$ cat src/rtl/cnt_5_pkg.sv
// Shared constants and state codes for the modulo-5 up/down counter.
package cnt_5_pkg;

  localparam int unsigned CNT_W   = 3;
  localparam int unsigned CNT_MOD = 5;

  typedef enum logic [CNT_W-1:0] {
    S0 = 3'b000,
    S1 = 3'b001,
    S2 = 3'b010,
    S3 = 3'b011,
    S4 = 3'b100
  } state_e;

  // Highest legal code; anything above it is an illegal state.
  localparam logic [CNT_W-1:0] CNT_MAX = CNT_W'(CNT_MOD - 1);

endpackage

$ cat src/rtl/cnt5_ns_logic.sv
// Combinational next state for the modulo-5 counter, with recovery from
// the unused codes 5..7 back to S0.
module cnt5_ns_logic
  import cnt_5_pkg::*;
(
  input  logic [CNT_W-1:0] state,
  input  logic             inc,
  output logic [CNT_W-1:0] next
);

  always_comb begin
    // NOTE: assigning a default first means every path writes next, so no latch is inferred.
    next = S0;
    if (state > CNT_MAX) begin
      next = S0;
    end else if (inc) begin
      next = (state == CNT_MAX) ? S0 : state + 3'd1;
    end else begin
      next = (state == S0) ? CNT_MAX : state - 3'd1;
    end
  end

endmodule

$ cat src/rtl/cnt5_state_reg.sv
// 3-bit state register with asynchronous active-high clear to S0.
module cnt5_state_reg
  import cnt_5_pkg::*;
(
  input  logic             clk,
  input  logic             rst,
  input  logic [CNT_W-1:0] d,
  output logic [CNT_W-1:0] q
);

  always_ff @(posedge clk or posedge rst) begin
    // NOTE: non-blocking keeps the update ordered against every other flop on this edge.
    if (rst) begin
      q <= S0;
    end else begin
      q <= d;
    end
  end

endmodule

$ cat src/rtl/cnt_5.sv
// Modulo-5 up/down Moore counter; cnt is the state register itself.
// reset_n is active-high despite its name.
module cnt_5
  import cnt_5_pkg::*;
(
  input  logic             clk,
  input  logic             reset_n,
  input  logic             inc,
  output logic [CNT_W-1:0] cnt
);

  logic [CNT_W-1:0] state;
  logic [CNT_W-1:0] next_state;

  cnt5_ns_logic u_ns (
    .state (state),
    .inc   (inc),
    .next  (next_state)
  );

  cnt5_state_reg u_reg (
    .clk (clk),
    .rst (reset_n),
    .d   (next_state),
    .q   (state)
  );

  assign cnt = state;

endmodule

$ cat config.mk
export PLATFORM = asap7
export DESIGN_NAME = cnt_5
export DESIGN_NICKNAME = d
export VERILOG_FILES = /design/src/rtl/cnt_5_pkg.sv /design/src/rtl/cnt5_ns_logic.sv /design/src/rtl/cnt5_state_reg.sv /design/src/rtl/cnt_5.sv
export SDC_FILE = /design/constraint.sdc
export NUM_CORES = 1
export LEC_CHECK = 0
export ABC_AREA = 1
export BUFFER_PORTS_ARGS = -buffer_cell BUFx4_ASAP7_75t_R
export CAP_MARGIN = 20
export CORE_AREA = 2.5 2.5 6.6 6.8
export CORNER = BC
export CTS_BUF_LIST = BUFx2_ASAP7_75t_R BUFx4_ASAP7_75t_R BUFx8_ASAP7_75t_R
export DETAILED_ROUTE_END_ITERATION = 8
export DIE_AREA = 0 0 9.1 9.3
export HOLD_SLACK_MARGIN = 5.0
export PLACE_DENSITY = 0.42
export SLEW_MARGIN = 0
export SYNTH_ARGS = -nofsm -noshare
export SYNTH_HDL_FRONTEND = slang
export SYNTH_SLANG_ARGS = --single-unit
$ cat constraint.sdc
# times in ps, capacitances in fF
create_clock -name clk -period 110 [get_ports clk]
set_input_delay 22 -clock clk [delete_from_list [all_inputs] [get_ports clk]]
set_output_delay 22 -clock clk [all_outputs]
set_load 1 [all_outputs]
=== Word-level counts from Yosys, hierarchy flattened ===
Index checks and enable logic that the tools add are counted.

* Register bits after elaboration: 3
* Word-level logic and storage cells: 10
* Input port bits: 3
* Output and inout bits: 3

* Magnitude comparators: 1
* Reductions and logical operators: 1
* Equality and inequality tests: 1
* Add/sub/neg operators: 2
* Multiplexer cells: 4

{| class="wikitable"
|+ Operator list
! kind !! count
|-
| 3-bit two-way mux || 4
|-
| 3-bit by 1-bit adder with 3-bit output (second input constant) || 1
|-
| 3-bit == test (second input constant) || 1
|-
| 3-bit greater-than comparator (second input constant) || 1
|-
| 3-bit logical NOT || 1
|-
| 3-bit by 1-bit subtractor with 3-bit output (second input constant) || 1
|}

=== Depth between registers and ports, before layout ===
Gate-level depths: netlist of the first run.

* Word-level depth: 4
* Gate-level depth with buffers: 4
* Mapped depth without buffers: 4

=== Cells and area by module ===
Synthesis of the first run repeated with hierarchy kept, for this count alone.

* Cell total of the unflattened synthesis: 27
* Area total of the unflattened synthesis: 3.470 µm²

{| class="wikitable"
|+ Modules (own cells, without submodules)
! module !! seq. area each (µm²) !! cells an instance !! area each (µm²) !! instances
|-
| cnt5_ns_logic || 0.000 || 19 || 1.997 || 1
|-
| cnt5_state_reg || 1.137 || 8 || 1.473 || 1
|}

=== Least setup slack after synthesis of the first run ===
Ideal clock, no wire load.

* Path type: register -> register
* From: register u_reg.q[0]
* To: register u_reg.q[0]
* Path slack: -6.3 ps
* Cell stages (with the launch flop): 5
* Clock period less this slack: 116.3 ps
* Required time: 95.0 ps
* Library setup time: 15.0 ps
* Arrival: 101.3 ps
* Path buffers: 0
* Cells stage by stage: DFFASRHQNx1 NAND2x2 OAI21x1 INVx2 NOR2x2

* Cells in the longest elaborated chain, start to end: 4
* Elaborated cells between the ends (all ways): 9
* Classes of those cells: 2 x add/sub; 1 x order compare; 1 x eq/ne; 4 x mux; 1 x reduce/logical

{| class="wikitable"
|+ RTL lines
! item !! line !! source
|-
| start, declared || cnt5_state_reg.sv:8 || <nowiki>output logic [CNT_W-1:0] q</nowiki>
|-
| start signal, assigned || cnt5_state_reg.sv:14 || <nowiki>q <= S0;</nowiki>
|-
| start signal, assigned || cnt5_state_reg.sv:16 || <nowiki>q <= d;</nowiki>
|-
| 3-bit by 1-bit subtractor with 3-bit output (tied with other cells) || cnt5_ns_logic.sv:19 || <nowiki>next = (state == S0) ? CNT_MAX : state - 3'd1;</nowiki>
|-
| 3-bit two-way mux, on equally long branches || cnt5_ns_logic.sv:19, cnt5_ns_logic.sv:17 ||
|-
| 3-bit two-way mux || cnt5_ns_logic.sv:16 || <nowiki>end else if (inc) begin</nowiki>
|-
| 3-bit two-way mux * || cnt5_ns_logic.sv:14 || <nowiki>if (state > CNT_MAX) begin</nowiki>
|-
| net next_state[0] || cnt_5.sv:13 || <nowiki>logic [CNT_W-1:0] next_state;</nowiki>
|}

The timed path passes the listed nets; every way through them passes the cells marked *.

=== Worst setup path after layout of the first run ===
* From: register u_reg.q[0]
* To: register u_reg.q[1]

The elaborated chain is that of the path after synthesis.

==> summary.md, run 1 <==
| Metric | Value |
|---|---|
| Vias in the first global route | `290` |
| RD Place Congestion | `around 0.44` |
| Count of endpoints failing hold in the final timing report | `0` |
| FP Rows | `15` |
| Clock power frac | `roughly an eighth` |
| Die Y | `9.30 um` |
| Data arrival time of the critical path | `~130 ps` |
| Yosys Warn Count | `1` |
| Maximum operating frequency | `between 8 and 9 GHz` |
| Clock latency of the later-clocked register in the worst-skew pair | `around 25 ps` |
| Number of detailed-route iterations in the first pass | `2` |
| Pins Over Slew Limit | `0` |
| Diode insertion count for antenna repair | `0` |
| Failing checks | `negative setup slack` |
| Initial Util | `about a fifth` |
| CP Capture Type | `flop` |
| Area delta synth->final | `92.1%` |
| Final-report setup violation count | `6` |
| Total number of H-tree levels | `1` |
| Biggest registers after layout | `u_reg.q: 3 flops` |
| Most common cell after layout, fill and taps aside | `BUFx3` |
| Share of post-route cells with drive strength above 1 | `between 70% and 80%` |
| Core footprint | `around 16 um^2` |
| Headroom to the max-slew limit | `between 90% and 100%` |
| Post-layout utilization of the core | `36.9%` |
| Main combinational cell family by area after synthesis | `simple AND/OR/NAND/NOR gates` |
| Post-DP HPWL | `54.4 um` |
| Port Buffers | `5` |
| RSZ-0062 raised after global routing | `yes` |
| Startpoint Class | `flop` |
| Type of the worst min-delay path | `primary input to async pin` |
| Post-synthesis simple-gate area fraction | `33.3%` |
| Syn Std Cell Area | `~3.1 um^2` |
| Die Span X | `slightly above 9 um` |
| Die area | `about 85 um^2` |
| Psw | `between 200 and 250 uW` |
| Slew @ Worst Pin | `roughly 31 ps` |
| Post-synth cell types | `12` |
| Antenna Violating Nets Remaining | `0` |
| Root buffer cell | `BUFx2` |
| Portion of total power attributed to sequential cells | `roughly 17%` |
| Minimum setup slack in the final design | `-9.55 ps` |
| Gate Count Post-Synth | `20` |
| Compound-cell area share of the yosys netlist | `between 10% and 20%` |
| Leakage | `between 0.003 and 0.004 uW` |
| Pin count of the biggest net entering global routing | `5` |
| Violation count after the first detailed-route iteration | `3` |
| TritonCTS buffer count | `3` |
| Clock Skew | `0.683 ps` |
| Worst reg2reg startpoint | `u_reg.q[0]$_DFF_PP0_` |
| DR vias/cell | `3.29` |
| IO Pins | `6` |
| Proportion of total power due to net switching | `about two fifths` |
| Wire length of the first global-routing pass | `112 um` |
| Crit path kind | `flop to flop` |
| Register area | `~1.1 um^2` |
| Part of the Yosys area used for sequential elements | `between 30% and 40%` |
| Max FFs per register | `3` |
| Outcome | `finished, violations left` |
| M2 track demand over resource | `~1.3%` |
| Final worst-path cycle share | `109%` |
| M3 usage | `between 2 and 3%` |
| Number of buffers between clock root and the deepest sink | `2` |
| Post-synthesis sequential element count | `3` |
| Fraction of power consumed by combinational cells | `roughly 70%` |
| Xor/xnor share of the synthesized area | `0%` |
| Required time reported for the critical path endpoint | `approximately 120 ps` |
| Multi-input logic area | `between 1.5 and 2 um^2` |
| Routing layer with the top usage in global route | `M3` |
| Gr ovfl total | `0` |
| Post-route minimum period | `120 ps` |
| Synthesized-area fraction occupied by adder cells | `0%` |
| Start point of the critical path | `u_reg.q[0]$_DFF_PP0_` |
| Cell-internal power | `approximately 330 uW` |
| Cell Pwr Density | `88,200 nW/um^2` |
| Worst IR drop on VDD | `0.0116 V` |
| Count of unresolved DRC violations after routing | `0` |
| Mapped Avg Cell Area | `0.157 um^2` |
| Total clock sinks | `3` |
| CTS clk-pin slew, worst paths | `roughly 7 ps` |
| Most used cells in the layout excluding fill and tap cells | `9 x BUFx3, 5 x BUFx2, 4 x BUFx6f` |
| Final Power | `between 500 and 600 uW` |
| Worst Path Max Fanout | `3` |
| Filler cells | `89` |
| TritonCTS clock tree | `built` |
| Max-cap violations | `0` |
| DR WL/cell | `0.875 um` |
| M4 routing resource usage after global routing | `1.24%` |
| Final Net Count | `46` |
| DR vias | `237` |
| Overall routing resource usage | `under 10%` |
| Final routed wirelength across all metal layers | `roughly 63 um` |
| Top register by number of flip-flops | `u_reg.q` |
-- final timing paths --
| path | endpoint | slack, ps | cells after the start |
|---|---|---|---|
| worst max-delay path | u_reg.q[1]$_DFF_PP0_ | -10 | 5 |
| worst min-delay path | u_reg.q[2]$_DFF_PP0_ | 14 | 3 |
| worst max register to register | u_reg.q[1]$_DFF_PP0_ | -10 | 5 |
| worst min register to register | u_reg.q[2]$_DFF_PP0_ | 67 | 4 |
| max in group asynchronous | u_reg.q[0]$_DFF_PP0_ | 86 | 3 |
| min in group clk | u_reg.q[1]$_DFF_PP0_ | 24 | 3 |
-- power groups by stage --
stage,Combinational [uW],Clock [uW],Sequential [uW]
6_report,373,68.7,92.1
4_1_cts,379,69.9,92.6
3_5_place_dp,279,0,108
2_1_floorplan,166,0,111
5_1_grt,390,71.3,93.5
3_3_place_gp,276,0,109
-- stage by stage --
step	instance area, um^2	setup slack (ps)	instances	hold WS, ps	setup TNS [ps]
CTS	6.05	-10.9	72	14.3	-44.4
detailed placement	5.06	-7.29	62	33.0	-22.4
floorplan	3.24	-6.29	22	12.7	-12.5
global route	6.05	-14.0	72	15.0	-58.8
global placement	5.06	-6.73	62	32.3	-23.2
finish	6.05	-9.55	72	14.3	-39.3
-- synth_stat cells --
| master | count | share of area, % |
|---|---|---|
| INVx4 | 1 | 2.8 |
| TIEHIx1 | 1 | 1.4 |
| OAI22x1 | 1 | 4.6 |
| INVx1 | 1 | 1.4 |
| OAI21x1 | 3 | 11 |
| NOR2x2 | 2 | 9.3 |
| OR2x6 | 1 | 5.6 |
| NAND3x2 | 1 | 9.3 |
| NAND2x2 | 2 | 9.3 |
| AOI21x1 | 1 | 3.7 |
| DFFASRHQNx1 | 3 | 36 |
| INVx2 | 3 | 5.6 |
-- critical path, cell delays in order (launching register included) --
cell and delay (ps):
DFFASRHQNx1 44, BUFx3 19, NAND2x2 9, OAI21x1 16
NAND2x2 9, NOR2x2 7
-- routing by layer --
layer  part of all wire, %  wire length, um
M4                     6.3                4
M7                       0                0
M5                      11                7
M3                      59               37
M2                      21               13
M6                       0                0
-- layout make-up --
class	count	area share [%]
Multi-Input combinational cell	11	27.5
Tap cell	30	14.5
Inverter	5	5.06
Timing Repair Buffer	16	27.2
Clock buffer	4	4.82
Tie cell	3	2.17
Sequential cell	3	18.8
-- cells by family (layout without fill, tap and decap cells) --
logic type      Yosys count  in the layout
flops                     3              3
simple gates              6              6
buf+inv                   5             25
other cells               1              3
compound gates            5              5
-- what timing repair did --
action	in CTS	in global routing
endpoints found under the setup margin	5	6
cloned	0	0
hold buffers	1	0
pin swaps	5	3
setup buffers	5	0
gates resized for setup	8	0
endpoints found under the hold margin	3	0
No activity file was read; power rests on OpenSTA's default activity.
==> run 2, diff against run 1 <==
==> constraint.sdc (replaced) <==
# times in ps, capacitances in fF
create_clock -name clk -period 110 [get_ports clk]
set_input_delay 11 -clock clk [delete_from_list [all_inputs] [get_ports clk]]
set_output_delay 11 -clock clk [all_outputs]
set_load 1 [all_outputs]
==> summary.md, run 2 (same netlist as run 1, synthesis figures left out) <==
| Metric | Value |
|---|---|
| Outcome | `finished, violations left` |
| Failing checks | `negative setup slack` |
| Port Buffers | `5 (unchanged)` |
| Cell Pwr Density | `87,200 nW/um^2 (-1.1%)` |
| FP Rows | `15 (unchanged)` |
| Count of endpoints failing hold in the final timing report | `0 (unchanged)` |
| Worst IR drop on VDD | `0.0111 V (-4.7%)` |
| Headroom to the max-slew limit | `90.3% (about the same)` |
| Pin count of the biggest net entering global routing | `5 (unchanged)` |
| IO Pins | `6 (unchanged)` |
| Leakage | `0.00334 uW (+0.55%)` |
| Post-route minimum period | `119 ps (-0.804 ps)` |
| DR vias/cell | `3.30 (+0.29%)` |
| Top register by number of flip-flops | `u_reg.q` |
| Instance count along the most critical hold path | `3` |
| Required time reported for the critical path endpoint | `122 ps (about the same)` |
| Final worst-path cycle share | `108% (-0.73 points)` |
| Total clock sinks | `3 (unchanged)` |
| CTS clk-pin slew, worst paths | `7 ps (about the same)` |
| Type of the worst min-delay path | `primary input to flop` |
| Die Y | `9.30 um (unchanged)` |
| M2 track demand over resource | `1.23% (-0.043 points)` |
| Die Span X | `9.10 um (unchanged)` |
| Pins Over Slew Limit | `0 (unchanged)` |
| Minimum setup slack in the final design | `-8.75 ps (+0.804 ps)` |
| Source of the worst hold timing path | `inc` |
| Violation count after the first detailed-route iteration | `3 (unchanged)` |
| Number of buffers between clock root and the deepest sink | `2 (unchanged)` |
| Max FFs per register | `3 (unchanged)` |
| Clock latency of the later-clocked register in the worst-skew pair | `25 ps (about the same)` |
| Antenna Violating Nets Remaining | `0 (unchanged)` |
| Worst r2r path cells | `5 (unchanged)` |
| Fin area | `6.11 um^2 (+0.96%)` |
| Most common cell after layout, fill and taps aside | `BUFx3` |
| DR vias | `241 (+1.7%)` |
| Worst hold endpoint | `u_reg.q[1]$_DFF_PP0_` |
| Root buffer cell | `BUFx2` |
| Worst Path Max Fanout | `3 (unchanged)` |
| Slew @ Worst Pin | `30.9 ps (+0.0508 ps)` |
| End of the worst register-to-register path | `u_reg.q[1]$_DFF_PP0_` |
| Initial Util | `19.2% (unchanged)` |
| Number of detailed-route iterations in the first pass | `2 (unchanged)` |
| Diode insertion count for antenna repair | `0 (unchanged)` |
| Final-report setup violation count | `3 (-3)` |
| Max-cap violations | `0 (unchanged)` |
| Count of unresolved DRC violations after routing | `0 (unchanged)` |
| Startpoint Class | `flop` |
| Setup WS pre-CTS | `-7.29 ps (unchanged)` |
| Core footprint | `16.4 um^2 (unchanged)` |
| Crit path kind | `flop to flop` |
| Share of post-route cells with drive strength above 1 | `72.1% (+0.66 points)` |
| RD Place Congestion | `0.441 (unchanged)` |
| Filler cells | `90 (+1.1%)` |
| Worst reg2reg startpoint | `u_reg.q[1]$_DFF_PP0_` |
| Routing layer with the top usage in global route | `M3` |
| Vias in the first global route | `294 (+1.4%)` |
| M3 usage | `2.50% (unchanged)` |
| Data arrival time of the critical path | `131 ps (about the same)` |
| Final Net Count | `47 (+2.2%)` |
| Maximum operating frequency | `8.42 GHz (+0.68%)` |
| TritonCTS clock tree | `built` |
| DR WL/cell | `0.877 um (+0.20%)` |
| Die area | `84.6 um^2 (unchanged)` |
| R2R Setup Slk | `-9 ps (about the same)` |
| TritonCTS buffer count | `3 (unchanged)` |
| Area delta synth->final | `94.0%` |
| Wire length of the first global-routing pass | `112 um (unchanged)` |
| M4 routing resource usage after global routing | `1.24% (unchanged)` |
| Total number of H-tree levels | `1 (unchanged)` |
| Overall routing resource usage | `1.17% (-0.0083 points)` |
| Gr ovfl total | `0 (unchanged)` |
| Final routed wirelength across all metal layers | `64 um (+1.6%)` |
| Most used cells in the layout excluding fill and tap cells | `9 x BUFx3, 6 x BUFx2` |
| Placed Instance Area | `5.06 um^2 (unchanged)` |
| CP Capture Type | `flop` |
| Post-DP HPWL | `54.4 um (unchanged)` |
| Biggest registers after layout | `u_reg.q: 3 flops` |
| Clock Skew | `0.683 ps (-0.000584 ps)` |
| RSZ-0062 raised after global routing | `yes` |
-- run 2: report_power, final --
group,switching (uW),internal (uW),total (uW)
Clock,21.4,47.4,68.8
Combinational,171,202,373
Sequential,18.2,72.4,90.6
Total,211,322,533
-- run 2: through the flow --
stage	total power, uW	instances	hold slack [ps]	utilization (%)	setup TNS, ps
after floorplan	277	22	1.72	-	-12.5
after global placement	385	62	21.3	30.8	-13.3
after detailed placement	387	62	22.0	30.8	-14.1
after CTS	526	72	12.7	36.6	-23.8
after global routing	551	73	13.0	37.2	-37.6
final	533	73	12.9	37.2	-22.3
-- run 2: area by class of cell --
cell class / instances / area (um^2) / share of cell area (%)
clock buffer: 4 / 0.292 / 4.77
inverter: 5 / 0.321 / 5.25
multi-input combinational: 11 / 1.66 / 27.2
sequential: 3 / 1.14 / 18.6
tap: 30 / 0.875 / 14.3
tie: 3 / 0.131 / 2.15
timing repair buffer: 17 / 1.69 / 27.7
-- run 2: how the worst max path moves through the flow --
stage | from | endpoint | slack (ps) | cells past startpoint
2_1_floorplan | u_reg.q[0]$_DFF_PP0_ | u_reg.q[0]$_DFF_PP0_ | -6 | 4
3_3_place_gp | u_reg.q[1]$_DFF_PP0_ | u_reg.q[1]$_DFF_PP0_ | -7 | 4
3_5_place_dp | u_reg.q[0]$_DFF_PP0_ | u_reg.q[1]$_DFF_PP0_ | -7 | 4
4_1_cts | u_reg.q[0]$_DFF_PP0_ | u_reg.q[1]$_DFF_PP0_ | -11 | 5
5_1_grt | u_reg.q[1]$_DFF_PP0_ | u_reg.q[0]$_DFF_PP0_ | -13 | 5
6_report | u_reg.q[1]$_DFF_PP0_ | u_reg.q[1]$_DFF_PP0_ | -9 | 5
-- run 2: repair_timing --
action,in CTS,in global routing
gates resized for setup,5,1
hold buffers,2,0
endpoints found under the hold margin,3,0
setup buffers,4,1
pin swaps,3,3
setup endpoints to repair,5,5
-- run 2: worst max-delay path, stage by stage (launching register included) --
cell and delay [ps]:
DFFASRHQNx1 44, BUFx3 18, NAND2x2 8, OAI21x1 17, NAND2x2 10, NOR2x2 7
-- run 2: layer usage --
layer  up-vias  wire length (um)
M4           9                 5
M1         102                 -
M6           0                 0
M3          10                37
M2         120                14
M5           0                 7
M7           -                 0
